[src/rtl/booth_keypad_ctrl.sv]
// rtl/booth_keypad_ctrl.sv - keypad operand entry (two 2-digit BCD numbers) feeding a radix-2 Booth multiplier
// Optional macro KEY_DEBOUNCE_EN: require 4 cycles of key stability before a pattern counts.

module bcd_keypad_enc (
    input  logic [9:0] key,
    output logic [3:0] bcd
);
    always_comb begin
        bcd = 4'd0;
        for (int i = 0; i < 10; i++) begin
            if (key[i]) bcd = i[3:0];
        end
    end
endmodule

module booth_keypad_ctrl (
    input  logic        CLK,
    input  logic        RST,
    input  logic [9:0]  key,
    input  logic        start,
    input  logic        ack,
    output logic [15:0] prod,
    output logic        done,
    output logic        busy,
    output logic [3:0]  digit,
    output logic        err
);
    typedef enum logic [2:0] {
        S_IDLE, S_GET_A1, S_GET_A0, S_GET_B1, S_GET_B0, S_MULT, S_DONE
    } state_t;

    state_t      state_q, state_d;
    logic [9:0]  key_q, key_prev_q, key_prev_d, key_cur;
    logic [3:0]  tens_q, tens_d;
    logic [7:0]  m_q, m_d, acc_q, acc_d, q_q, q_d;
    logic        q1_q, q1_d;
    logic [2:0]  cnt_q, cnt_d;
    logic [15:0] prod_q, prod_d;
    logic        done_q, done_d, busy_q, busy_d, err_q, err_d;
    logic [3:0]  digit_q, digit_d, enc_bcd;
    logic        in_entry, press_edge, one_hot, accept, illegal;
    logic [7:0]  acc_sum, operand;

`ifdef KEY_DEBOUNCE_EN
    logic [1:0]  deb_cnt_q, deb_cnt_d;
    logic [9:0]  filt_q, filt_d;

    // A pattern is promoted once key_q has matched the raw input for 4 samples.
    always_comb begin
        deb_cnt_d = deb_cnt_q;
        filt_d    = filt_q;
        if (key != key_q) begin
            deb_cnt_d = 2'd0;
        end else begin
            if (deb_cnt_q != 2'd3) deb_cnt_d = deb_cnt_q + 2'd1;
            if (deb_cnt_q >= 2'd2) filt_d = key_q;
        end
    end
    assign key_cur = filt_q;
`else
    assign key_cur = key_q;
`endif

    bcd_keypad_enc u_enc (
        .key (key_cur),
        .bcd (enc_bcd)
    );

    assign in_entry   = (state_q == S_GET_A1) || (state_q == S_GET_A0) ||
                        (state_q == S_GET_B1) || (state_q == S_GET_B0);
    assign press_edge = (key_prev_q == 10'd0) && (key_cur != 10'd0);
    assign one_hot    = ((key_cur & (key_cur - 10'd1)) == 10'd0);
    assign accept     = in_entry && press_edge && one_hot;
    assign illegal    = in_entry && press_edge && !one_hot;
    assign key_prev_d = key_cur;

    // tens*10 + units, built from shifts
    assign operand = {1'b0, tens_q, 3'b000} + {3'b000, tens_q, 1'b0} + {4'b0000, enc_bcd};

    always_comb begin
        case ({q_q[0], q1_q})
            2'b01:   acc_sum = acc_q + m_q;
            2'b10:   acc_sum = acc_q - m_q;
            default: acc_sum = acc_q;
        endcase
    end

    always_comb begin
        state_d = state_q;
        tens_d  = tens_q;
        m_d     = m_q;
        acc_d   = acc_q;
        q_d     = q_q;
        q1_d    = q1_q;
        cnt_d   = cnt_q;
        prod_d  = prod_q;
        done_d  = done_q;
        digit_d = digit_q;
        err_d   = illegal;
        if (accept) digit_d = enc_bcd;
        case (state_q)
            S_IDLE: begin
                if (start) begin
                    state_d = S_GET_A1;
                    prod_d  = 16'd0;
                end
            end
            S_GET_A1: if (accept) begin
                tens_d  = enc_bcd;
                state_d = S_GET_A0;
            end
            S_GET_A0: if (accept) begin
                m_d     = operand;
                state_d = S_GET_B1;
            end
            S_GET_B1: if (accept) begin
                tens_d  = enc_bcd;
                state_d = S_GET_B0;
            end
            S_GET_B0: if (accept) begin
                acc_d   = 8'd0;
                q_d     = operand;
                q1_d    = 1'b0;
                cnt_d   = 3'd0;
                state_d = S_MULT;
            end
            S_MULT: begin
                // arithmetic right shift of {ACC, Q, Q-1}
                acc_d = {acc_sum[7], acc_sum[7:1]};
                q_d   = {acc_sum[0], q_q[7:1]};
                q1_d  = q_q[0];
                cnt_d = cnt_q + 3'd1;
                if (cnt_q == 3'd7) begin
                    prod_d  = {acc_sum[7], acc_sum[7:1], acc_sum[0], q_q[7:1]};
                    done_d  = 1'b1;
                    state_d = S_DONE;
                end
            end
            S_DONE: begin
                if (ack) begin
                    done_d  = 1'b0;
                    state_d = S_IDLE;
                end
            end
            default: state_d = S_IDLE;
        endcase
        busy_d = (state_d != S_IDLE);
    end

    always_ff @(posedge CLK) begin
        if (RST) begin
            state_q    <= S_IDLE;
            key_q      <= 10'd0;
            key_prev_q <= 10'd0;
            tens_q     <= 4'd0;
            m_q        <= 8'd0;
            acc_q      <= 8'd0;
            q_q        <= 8'd0;
            q1_q       <= 1'b0;
            cnt_q      <= 3'd0;
            prod_q     <= 16'd0;
            done_q     <= 1'b0;
            busy_q     <= 1'b0;
            digit_q    <= 4'd0;
            err_q      <= 1'b0;
`ifdef KEY_DEBOUNCE_EN
            deb_cnt_q  <= 2'd0;
            filt_q     <= 10'd0;
`endif
        end else begin
            state_q    <= state_d;
            key_q      <= key;
            key_prev_q <= key_prev_d;
            tens_q     <= tens_d;
            m_q        <= m_d;
            acc_q      <= acc_d;
            q_q        <= q_d;
            q1_q       <= q1_d;
            cnt_q      <= cnt_d;
            prod_q     <= prod_d;
            done_q     <= done_d;
            busy_q     <= busy_d;
            digit_q    <= digit_d;
            err_q      <= err_d;
`ifdef KEY_DEBOUNCE_EN
            deb_cnt_q  <= deb_cnt_d;
            filt_q     <= filt_d;
`endif
        end
    end

    assign prod  = prod_q;
    assign done  = done_q;
    assign busy  = busy_q;
    assign digit = digit_q;
    assign err   = err_q;
endmodule

[config.mk]
export PLATFORM = asap7
export DESIGN_NAME = booth_keypad_ctrl
export DESIGN_NICKNAME = d
export VERILOG_FILES = /design/src/rtl/booth_keypad_ctrl.sv
export SDC_FILE = /design/constraint.sdc
export NUM_CORES = 1
export LEC_CHECK = 0
export ABC_AREA = 0
export BUFFER_PORTS_ARGS = -buffer_cell BUFx2_ASAP7_75t_R
export CAP_MARGIN = 20
export CORE_MARGIN = 1
export CORE_UTILIZATION = 35
export CORNER = TC
export DETAILED_ROUTE_END_ITERATION = 7
export SLEW_MARGIN = 20
export SYNTH_ARGS = -nofsm -noshare
export SYNTH_HDL_FRONTEND = slang
export SYNTH_SLANG_ARGS = --single-unit
[constraint.sdc]
# times in ps, capacitances in fF
create_clock -name CLK -period 855 [get_ports CLK]
set_clock_uncertainty 5 [all_clocks]
set_input_delay 0 -clock CLK [delete_from_list [all_inputs] [get_ports CLK]]
set_output_delay 0 -clock CLK [all_outputs]
set_load 2 [all_outputs]
==> flow_results.org, run 1 <==
** Outcome
- The flow ran to the end, and the final reports show no timing, DRC or antenna violations.

** Finish
- The area growth from synthesis to layout is 14.6%.
- Net count, final :: 571
- The sequential cells in the finished layout cover a total of 22.2 um2.
- Fill cells :: 855
- Fraction of final layout cells with drive strength greater than 1 :: 39.7%
- Multi-input gate area in the final layout :: 35.3 um2
- Number of diodes :: 0

** Clock tree
- Clock sink total :: 76
- Clock root buffer master :: BUFx4
- Buffer levels on the longest clock path :: 2
- Clock latency at the later pin of the worst-skew pair :: 66 ps
- Maximum level of the CTS H-tree :: 3
- Total clock buffers created by CTS :: 9
- Clock transition at the registers of the reported paths :: 27 ps
- TritonCTS clock tree :: built
- After clock tree synthesis, the setup repair step added 0 buffers.

** Critical path
- The worst setup path is launched from a register.
- Origin of the critical flop-to-flop path :: key_cur[8]
- CP Data Required Time :: 900 ps
- Among cell families on the critical path, the largest total delay comes from compound AO/OA/AOI/OAI gates.
- Slowest stage cell, crit path :: FAx1
- Largest stage delay on the critical path :: 82 ps
- The critical path is of the reg -> reg type.
- Of all nets on the critical path, the largest fanout is 7.
- Reg2reg setup slack :: 354 ps
- Count of buffering cells on the critical path with inverters included :: 0
- Worst-case reg-to-reg path depth :: 12
- The worst setup path is captured at a register.
- In this run the critical register-to-register path is captured at q_q[5].
- Critical Path, Cell by Cell :: NAND2x1 -> FAx1 -> OR3x1 -> OA211x2 -> AO21x1 -> OAI21x1 -> FAx1 -> XNOR2x2 -> XNOR2x2 -> NAND2x1 -> OA211x2 -> AOI211x1
- Worst EP arrival :: 547 ps

** Route
- Via/cell ratio :: 6.48
- Count of vias placed by the detailed router :: 4,245
- In the routed design, unresolved DRC markers number 0.
- The count of nets left with antenna violations once routing finished came out at 0.
- Dividing the detail-routed wire length by the instance count gives 1.78 um.
- Final WL :: 1.17 mm
- The first routing iteration left 118 violations.
- First-pass DRT Iterations :: 4

** Power and ir drop
- Worst IR Drop VDD :: 0.916 mV
- For this design the static power due to leakage is 68.6 nW.
- Cell area power density :: 3110 nW/um2
- The completed layout was analyzed and its total power is 0.000223 W.
- Switching part of the total :: 25.2%
- Cell internal power was estimated by the tool at 0.000167 W.
- Combinational power share :: 9.0%
- Of the total power, registers draw 48.5%.
- Of the total power, the clock network draws 42.5%.
- The analysis attributes to net switching a power of 0.0000561 W.

** Global route
- The total overflow left after global routing is 0.
- Wire length of the first global-routing pass :: 1.93 mm
- Global routing used 6.45% of the available tracks.
- Entering global routing, the biggest net connects 42 pins.
- Vias in the first global route :: 4,214

** Placement
- Pre-CTS worst setup slack :: 361 ps
- During placement, the flow inserted port buffers numbering 36.
- Detail Placement HPWL :: 804 um
- Placer's final routability congestion estimate :: 0.499

** Synth
- Ys async rst share :: 0%
- Share of the synthesized area in the top cell type :: 35.4%
- Each instance of the synthesized netlist takes up on average 0.128 um2.
- Among all flip-flop cells after synthesis, the most frequent one is DFFHQNx1.
- Sequential cells were found to cover 35.4% of the synthesized design area.
- After synthesis the netlist holds a flip-flop and latch count of 76.
- Ranked by total cell area, the synthesized netlist is headed by DFFHQNx1 (35%), NAND2x1 (6.1%), OA211x2 (5.4%), NOR2x1 (4.8%), AND2x2 (4.5%).
- Synth warn :: 1
- Cell taking the most area after synthesis :: DFFHQNx1
- Number of unique standard cell types used by synthesis :: 41
- Post-synthesis instance area :: 62.6 um2
- Post-synthesis instance total :: 490
- Top cell types by occurrence after synthesis :: DFFHQNx1 (76), INVx1 (56), NAND2x1 (44), NOR2x1 (34), AND2x2 (32)
- DFFHQNx1 is the most common cell in the netlist.
- The number of nets in the synthesized netlist is 509.

** Die
- The die covers 236 um2.
- Number of primary I/O pins :: 37
- In this run the vertical extent of the chip is 15.4 um.
- Standard-cell row count :: 49
- Once the floorplan was initialized, standard cells occupied 35.5% of the core.
- Measured along the x axis, the die boundary spans 15.4 um.
- The core region is 176 um2.

** Min path
- For hold timing, the worst endpoint is done.
- Hold depth :: 5
- Kind of path behind the tightest hold check :: in -> reg
- The startpoint identified for the worst hold timing path is ack.

** Timing
- Max transition margin :: 32.9%
- RSZ-0062 raised after global routing :: no
- Final Hold Violating Endpoints :: 0
- Final worst-path setup slack :: 354 ps
- Setup_tns :: 0 ps
- Timing would allow up to 1990 MHz.
- Final setup violation count :: 0
- Ratio of final minimum period to clock period :: 58.6%
- The worst path needs 501 ps of the cycle, external delays included.
- At the pin with the least slew margin, the transition time is 215 ps.
- The number of max-slew violations in the final report is 0.

** Flow run
- Maximum capacitance violations :: 0
registers in the layout, indices dropped and copies added (netlist names), 4 cells and up:
register,count
digit,4
acc_q,7
prod,15
key_cur,10
tens_q,4
q_q,8
m_q,8
key_prev_q,10
worst register-to-register path, stage by stage, from the launching register on:
cell      delay (ps)
DFFHQNx1          75
NAND2x1           43
FAx1              83
OR3x1             41
OA211x2           36
AO21x1            24
OAI21x1           16
FAx1              33
XNOR2x2           35
XNOR2x2           31
NAND2x1            8
OA211x2           42
AOI211x1          16
layout make-up:
type / count / area share (%)
inverters: 56 / 3.41
repair buffers: 83 / 8.48
well taps: 98 / 3.98
flip-flops and latches: 76 / 30.9
multi-input cells: 326 / 49.2
clock buffers: 12 / 2.78
clock inverters: 4 / 1.26
layout by cell type (no fill, tap or decap), types with 9 or more instances in the layout:
cell	n
AOI211x1	9
AOI21x1	12
DFFHQNx1	76
OA21x2	20
OR2x2	9
NOR2x1	34
AND3x1	12
NAND2x1	44
BUFx4	9
INVx1	56
XNOR2x2	15
OR3x1	19
BUFx2	81
AND2x2	32
AO21x1	29
OA211x2	29
AND4x1	9
logic make-up (layout without fill, tap and decap cells):
group	Yosys count	after routing	synth area share, %
AND/OR/NAND/NOR	171	171	25.0
buffers and inverters	88	155	8.22
flip-flops	76	76	35.4
adder cells (fa/ha/maj)	7	7	2.05
XOR/XNOR	22	22	5.66
AO/OA/AOI/OAI	126	126	23.6
power groups by stage:
stage | registers (W) | clock network (W) | logic, W
after floorplan | 0.000112 | 0 | 0.0000148
final | 0.000108 | 0.0000946 | 0.0000200
after CTS | 0.000108 | 0.0000957 | 0.0000201
after detailed placement | 0.000113 | 0 | 0.0000166
after global placement | 0.000113 | 0 | 0.0000165
after global routing | 0.000108 | 0.0000992 | 0.0000211
per-layer routing:
layer	wire length (um)	share of wire (%)	vias up	global-route usage, %
M6	4	0.34	0	0
M3	625	54	138	14.0
M5	32	2.7	3	1.95
M2	442	38	2315	13.2
M4	60	5.1	30	1.96
M1	-	-	1759	-
M7	0	0	-	0
worst max-delay path by stage:
stage,startpoint,end,depth (start not counted)
2_1_floorplan,key_cur[8],q_q[5],12
3_3_place_gp,key_cur[8],q_q[5],12
3_5_place_dp,key_cur[8],q_q[5],12
4_1_cts,key_cur[8],q_q[5],12
5_1_grt,key_cur[8],q_q[5],12
6_report,key_cur[8],q_q[5],12
what timing repair did:
item / CTS / global route
setup endpoints to repair: 0 / 0
hold buffers: 45 / 0
resized for setup: 0 / 0
hold endpoints to repair: 14 / 0
metrics by stage:
step | hold slack [ps] | std cells | utilization (%) | cell area [um2]
6_report | 3.11 | 655 | 40.7 | 71.7
5_1_grt | 3.56 | 655 | 40.7 | 71.7
4_1_cts | 1.69 | 655 | 40.7 | 71.7
3_5_place_dp | 17.7 | 594 | 37.1 | 65.6
3_3_place_gp | 17.6 | 594 | 37.1 | 65.6
2_1_floorplan | 1.05 | 490 | - | 62.6
Note: power is estimated with default switching activity, not from simulation.
==> run 2, diff against run 1 <==
- clock period: 855 -> 420 ps (I/O delays scaled with it)
==> run 2 against run 1 <==
Compared with the run above:
- the flow now finishes with violations (setup timing)
- total power up 110%
- register-to-register slack worse by 360 ps
- global-route usage down 0.14 points
- non-clock buffer count up 31
- critical path depth unchanged
- via count up 4.0%
- core utilization up 1.4 points
- sequential cell count unchanged
- combinational power up 130%
- design area up 3.4%
- worst setup slack worse by 360 ps
- largest cell class unchanged
- highest routed layer is now M5
==> flow_results.org, run 2 (synthesis gave the netlist of run 1 again) <==
** Outcome
- Outcome :: finished, violations left (was finished clean)
- The checks that failed: setup timing.

** Global route
- The global-route wire length before repair was 1.92 mm (was 1.93 mm).
- The number of global-route vias before repair was 4,347 (was 4,214).
- The maximum number of pins on one net before global-route repair was 41 (was 42).
- The aggregate global-route resource usage is 6.31% (was 6.45%).
- Total overflow reported by the global router :: 0 (unchanged)

** Clock tree
- The cell at the root of the clock tree was BUFx4 (unchanged).
- Buffer levels on the longest clock path :: 2 (unchanged)
- The clock edge transition at the registers on the reported setup and hold paths came to 26 ps (was 27 ps).
- The number of gates resized after cts is 0 (unchanged).
- The number of clock sinks came to 76 (unchanged).
- TritonCTS clock tree :: built (unchanged)
- The number of buffers created by CTS came to 9 (unchanged).
- Maximum level of the CTS H-tree :: 3 (unchanged)
- The clock latency on the worst-skew pair was 65 ps (was 66 ps).

** Finish
- Commonest cells after routing, fill and taps aside :: BUFx2 (81), DFFHQNx1 (75), INVx1 (55), NAND2x1 (43), NOR2x1 (34) (was BUFx2 (81), DFFHQNx1 (76), INVx1 (56), NAND2x1 (44), NOR2x1 (34))
- Sequential cell area :: 22.2 um2 (about the same)
- The number of fillers in the final layout is 869 (was 855).
- The post-layout utilization of the core was 42.0% (was 40.7%).
- Net count, final :: 602 (was 571)
- Cell area after layout :: 74.1 um2 (was 71.7 um2)
- The flip-flop count of the largest register after layout came to 15 (unchanged).
- The share of cells above drive strength 1 was 43.5% (was 39.7%).
- Most common library cell in the layout ignoring fill and taps :: BUFx2 (unchanged)
- Number of diodes :: 0 (unchanged)
- Multi-input gate area in the final layout :: 35.4 um2 (was 35.3 um2)
- Area growth syn-to-layout :: 18.4% (was 14.6%)

** Critical path
- The depth of the worst register-to-register path is 12 (unchanged).
- The number of buffer and inverter stages on the critical path was 0 (unchanged).
- The cell at the slowest stage of the critical path is DFFHQNx2 (was FAx1).
- Capturing element type of the critical path :: register (unchanged)
- The required time of the worst setup path is 463 ps (was 900 ps).
- The number of cells on the critical path came to 12 (unchanged).
- Critical Path, Cell by Cell: NAND2x2 -> FAx1 -> OR3x1 -> OA211x2 -> AO21x1 -> OAI21x1 -> FAx1 -> XNOR2x2 -> XNOR2x2 -> NAND2x1 -> OA211x2 -> AOI211x1 (was NAND2x1 -> FAx1 -> OR3x1 -> OA211x2 -> AO21x1 -> OAI21x1 -> FAx1 -> XNOR2x2 -> XNOR2x2 -> NAND2x1 -> OA211x2 -> AOI211x1).
- Worst Path Max Fanout :: 3 (was 7)
- Delay-heaviest family, CP :: compound AO/OA/AOI/OAI gates (unchanged)
- Worst EP arrival :: 468 ps (was 547 ps)
- Largest stage delay on the critical path :: 69 ps (was 82 ps)
- The start-to-end type of the worst setup path is reg -> reg (unchanged).
- Startpoint kind of the worst setup timing path :: register (unchanged)

** Route
- Post-route DRC :: 0 (unchanged)
- The total via count in the routed design came to 4,415 (was 4,245).
- The detail-routed via count per cell is 6.44 (was 6.48).
- The violation count after the first detailed-route iteration came to 136 (was 118).
- Final WL :: 1.17 mm (about the same)
- First-pass DRT Iterations :: 4 (unchanged)
- The routed wirelength normalized by instance count is 1.70 um (was 1.78 um).
- Post-DRT Antenna Nets :: 0 (unchanged)

** Power and ir drop
- Share of total power in the clock network :: 42.1% (was 42.5%)
- Leakage power figure :: 74.2 nW (was 68.6 nW)
- Reg power frac :: 47.9% (was 48.5%)
- The overall power is 0.000457 W (was 0.000223 W).
- Switching part of the total :: 23.1% (was 25.2%)
- The cell area power density was 6170 nW/um2 (was 3110 nW/um2).
- Reported net switching power :: 0.000106 W (was 0.0000561 W)
- Cell internal pwr :: 0.000351 W (was 0.000167 W)
- The maximum vdd ir drop came to 1.79 mV (was 0.916 mV).
- The part of the power in combinational logic was 10.0% (was 9.0%).

** Die
- Standard-cell row count :: 49 (unchanged)
- The core box area came to 176 um2 (unchanged).
- Number of primary I/O pins :: 37 (unchanged)
- The effective utilization at floorplan is 35.5% (unchanged).
- Die Y-Extent :: 15.4 um (unchanged)
- Die outline width :: 15.4 um (unchanged)
- Overall die area :: 236 um2 (unchanged)

** Placement
- The routability congestion estimate came to 0.539 (was 0.499).
- The half-perimeter wire length after detailed placement came to 851 um (was 804 um).
- Placed inst area :: 68.4 um2 (was 65.6 um2)
- The number of I/O port buffers was 36 (unchanged).

** Timing
- RSZ-0062 raised after global routing: yes (was no).
- The peak clock frequency supported by timing was 2350 MHz (was 1990 MHz).
- The worst slew margin relative to its limit is 52.2% (was 32.9%).
- The transition time at the pin with the least slew margin is 153 ps (was 215 ps).
- Setup_tns :: -4.91 ps (was 0 ps)
- The worst path setup slack after routing is -4.91 ps (was 354 ps).
- The hold slack is 4.57 ps (was 3.11 ps).
- Max-slew violation count :: 0 (unchanged)
- The shortest period the worst path allows was 425 ps (was 501 ps).
- Final setup violation count :: 1 (was 0)
- Ratio of final minimum period to clock period :: 101% (was 58.6%)
- Final Hold Violating Endpoints :: 0 (unchanged)

** Flow run
- Maximum capacitance violations :: 0 (unchanged)

** Min path
- Hold depth :: 3 (was 5)
- The worst min-delay path class is in -> reg (unchanged).
[run 2: cell types whose count changed in the layout (fill, tap and decap cells not counted), sizes merged]
cell     delta
CKINVDC     -2
BUF        +33
[run 2: through the flow]
step           instances  setup slack (ps)
3_5_place_dp         625            -0.247
3_3_place_gp         625              3.68
5_1_grt              686             -22.1
6_report             686             -4.91
2_1_floorplan        490             -36.9
4_1_cts              686             -6.16
[run 2: path summary, 6_finish.rpt]
check / startpoint / end / slack [ps]
min: RST / cnt_q[2] / 5
max reg2reg: key_cur[8] / q_q[5] / -5
max: key_cur[8] / q_q[5] / -5
min reg2reg: q_q[5] / q_q[5] / 53
[run 2: per-layer routing]
metal	vias up	routed length, um	track usage, %	share of wire (%)
M1	1822	-	-	-
M2	2414	471	13.1	40
M3	147	606	13.5	52
M4	32	63	2.35	5.4
M5	0	28	1.56	2.4
M6	0	0	0	0
M7	-	0	0	0
[run 2: area by class of cell]
| cell class | count | share of cell area [%] |
|---|---|---|
| multi-input cells | 326 | 47.7 |
| flip-flops and latches | 76 | 29.9 |
| repair buffers | 114 | 11.9 |
| well taps | 98 | 3.85 |
| inverters | 56 | 3.32 |
| clock buffers | 14 | 3.13 |
| clock inverters | 2 | 0.236 |
[run 2: power by group through the flow]
stage          Clock [W]  Sequential (W)  Combinational (W)
4_1_cts         0.000195        0.000219          0.0000459
2_1_floorplan          0        0.000228          0.0000301
5_1_grt         0.000202        0.000219          0.0000483
6_report        0.000192        0.000219          0.0000458
3_3_place_gp           0        0.000228          0.0000386
3_5_place_dp           0        0.000228          0.0000389
[run 2: repair_timing]
| item | CTS | global route |
|---|---|---|
| pin swaps | 1 | 3 |
| hold buffers | 45 | 0 |
| setup buffers | 0 | 0 |
| endpoints found under the hold margin | 13 | 0 |
| endpoints found under the setup margin | 2 | 4 |
[run 2: worst min-delay path: stages]
cell and delay (ps):
BUFx2 14, BUFx3 53, AOI21x1 19
==> run 3, diff against run 2 <==
- SETUP_SLACK_MARGIN: default -> 30.0
==> run 3 against run 2 <==
Compared with the run above:
- the flow still finishes with violations (setup timing)
- critical path depth is the same
- die area is the same
- highest routed layer unchanged
- largest power group unchanged
- global-route usage grew 0.084 points
- critical path type unchanged
- final cell count grew 0.87%
- largest cell class unchanged
- register-to-register slack is essentially flat
- via count shrank 1.9%
- sequential cell count is the same
==> flow_results.org, run 3 (synthesis gave the netlist of run 1 again) <==
** Outcome
- Outcome: finished, violations left (unchanged).
- Failing checks :: setup timing (unchanged)

** Timing
- The final number of hold-violating endpoints was 0 (unchanged).
- Max transition margin :: 46.2% (was 52.2%)
- The hold slack came to 4.47 ps (was 4.57 ps).
- Final setup violation count :: 1 (unchanged)
- Ratio of final minimum period to clock period :: 101% (about the same)
- The number of max-slew violations in the final report came to 0 (unchanged).
- Max Clock Freq :: 2350 MHz (about the same)
- Slew at the pin with the worst max-slew slack :: 172 ps (was 153 ps)
- The worst path setup slack after routing is -6.29 ps (was -4.91 ps).
- Time the worst path needs with I/O delays and setup :: 426 ps (was 425 ps)
- RSZ-0062 raised after global routing: yes (unchanged).

** Global route
- The aggregate global-route resource usage came to 6.39% (was 6.31%).
- The sum of overflow across all layers after global routing came to 0 (unchanged).
- The maximum number of pins on one net before global-route repair came to 41 (unchanged).
- Vias in the first global route :: 4,117 (was 4,347)
- The global-route wire length before repair is 1.91 mm (was 1.92 mm).

** Finish
- Final instance count without filler cells :: 692 (was 686)
- Fraction of final layout cells with drive strength greater than 1 :: 44.4% (was 43.5%)
- The synthesis-to-finish area growth is 18.3% (was 18.4%).
- The post-layout net count was 608 (was 602).
- Commonest cells after routing, fill and taps aside :: BUFx2 (83), DFFHQNx1 (75), INVx1 (54), NAND2x1 (43), BUFx3 (36) (was BUFx2 (81), DFFHQNx1 (75), INVx1 (55), NAND2x1 (43), NOR2x1 (34))
- Most common library cell in the layout ignoring fill and taps :: BUFx2 (unchanged)
- Number of flip-flops under the largest register name :: 15 (unchanged)
- The number of antenna cells inserted is 0 (unchanged).

** Clock tree
- Maximum level of the CTS H-tree :: 3 (unchanged)
- The maximum clock path buffer count came to 2 (unchanged).
- The cell at the root of the clock tree is BUFx4 (unchanged).
- Total clock buffers created by CTS :: 9 (unchanged)
- The clock latency on the worst-skew pair came to 65 ps (about the same).
- TritonCTS clock tree :: built (unchanged)
- The number of clock sinks is 76 (unchanged).
- The clock edge transition at the registers on the reported setup and hold paths was 26 ps (about the same).

** Route
- Count of vias placed by the detailed router :: 4,331 (was 4,415)
- The wire length after detailed routing was 1.17 mm (about the same).
- The residual DRC count is 0 (unchanged).
- M4 wire len :: 71 um (was 63 um)
- The wire length on M3 is 604 um (was 606 um).
- Via/cell ratio :: 6.26 (was 6.44)
- The violation count after the first detailed-route iteration is 97 (was 136).
- The count of TritonRoute iterations in the first routing pass was 4 (unchanged).
- Post-DRT Antenna Nets :: 0 (unchanged)
- The routed wirelength normalized by instance count is 1.69 um (was 1.70 um).
- The length of routed wiring on M2 came to 473 um (was 471 um).

** Die
- Standard-cell row count :: 49 (unchanged)
- Die Y-Extent :: 15.4 um (unchanged)
- The I/O pin count came to 37 (unchanged).
- The effective utilization at floorplan was 35.5% (unchanged).
- The area of the die came to 236 um2 (unchanged).
- Die outline width :: 15.4 um (unchanged)
- Core region area :: 176 um2 (unchanged)

** Critical path
- Start-to-end type of the worst setup path :: reg -> reg (unchanged)
- Worst Path Max Fanout :: 3 (unchanged)
- Capturing element type of the critical path :: register (unchanged)
- Reg2reg setup slack :: -6 ps (was -5 ps)
- The depth of the worst register-to-register path is 12 (unchanged).
- Origin of the critical flop-to-flop path :: key_cur[8] (unchanged)
- Worst EP arrival :: 468 ps (about the same)
- Startpoint kind of the worst setup timing path :: register (unchanged)
- The start point of the critical path is key_cur[8] (unchanged).
- The required time of the worst setup path was 462 ps (was 463 ps).
- The critical register-to-register path endpoint was q_q[5] (unchanged).

** Placement
- The minimum setup slack after placement was 0.355 ps (was -0.247 ps).
- Count of input and output buffers :: 36 (unchanged)
- The cell count after placement is 625 (unchanged).
- The half-perimeter wire length after detailed placement was 858 um (was 851 um).
- The routability congestion estimate came to 0.536 (was 0.539).

** Power and ir drop
- The cell area power density came to 5510 nW/um2 (was 6170 nW/um2).
- The maximum vdd ir drop came to 1.51 mV (was 1.79 mV).
- Leakage power figure :: 74.7 nW (was 74.2 nW)

** Min path
- Worst hold path startpoint :: RST (unchanged)
- Kind of path behind the tightest hold check :: in -> reg (unchanged)
- The number of cells traversed by the worst hold path was 3 (unchanged).
- Terminating pin of the worst hold path :: cnt_q[1] (was cnt_q[2])

** Flow run
- Maximum capacitance violations :: 0 (unchanged)
-- run 3: cell types whose count changed in the layout (fill, tap and decap cells not counted), moves of 2 or more --
cell	previous run	this run
BUFx3	33	36
BUFx6f	0	2
BUFx2	81	83
BUFx24	2	0
-- run 3: worst max path at each step --
stage,end,slack [ps],depth (start not counted)
3_3_place_gp,q_q[5],4,12
4_1_cts,q_q[5],-6,12
2_1_floorplan,q_q[5],-36,12
5_1_grt,q_q[5],-24,12
6_report,q_q[5],-6,12
3_5_place_dp,q_q[5],0.4,12
-- run 3: what timing repair did --
action / CTS / global route
gates cloned: 0 / 0
endpoints found under the setup margin: 14 / 21
hold buffers: 45 / 0
pin swaps: 5 / 8
resized for setup: 2 / 3
endpoints found under the hold margin: 13 / 0
setup buffers: 1 / 5
-- run 3: per-stage QoR --
stage	cell area, um2	setup TNS, ps	total power, W	utilization [%]
after global routing	74.1	-47.4	0.000420	42.0
after floorplan	62.7	-75.3	0.000258	-
after global placement	68.4	0	0.000267	38.8
after detailed placement	68.4	0	0.000267	38.8
after CTS	73.6	-6.30	0.000410	41.7
final	74.1	-6.29	0.000408	42.0
-- run 3: power by group --
part	switching [W]	internal, W	leakage [nW]
Clock	0.0000771	0.0000664	2.11
Combinational	0.0000229	0.0000230	55.7
Sequential	0.00000274	0.000216	16.8
-- run 3: layout make-up --
type                            instances  area, um2
Sequential cell                        76       22.2
Timing Repair Buffer                  120       9.46
Tap cell                               98       2.86
Inverter                               56       2.48
Fill cell                             841        102
Clock buffer                           13       1.47
Clock inverter                          3      0.248
Multi-Input combinational cell        326       35.4
-- run 3: routing by layer --
| metal | part of all wire (%) | global-route usage [%] |
|---|---|---|
| M7 | 0 | 0 |
| M6 | 0 | 0 |
| M5 | 1.5 | 1.28 |
| M4 | 6.1 | 2.44 |
| M3 | 52 | 13.4 |
| M2 | 40 | 13.8 |
-- run 3: critical path: stages (launching register included) --
cell and delay [ps]:
DFFHQNx2 69, NAND2x2 18, FAx1 54, OR3x1 35
OA211x2 35, AO21x1 24, OAI21x1 16, FAx1 28
XNOR2x2 34, XNOR2x2 31, NAND2x1 8, OA211x2 37
AOI211x1 15
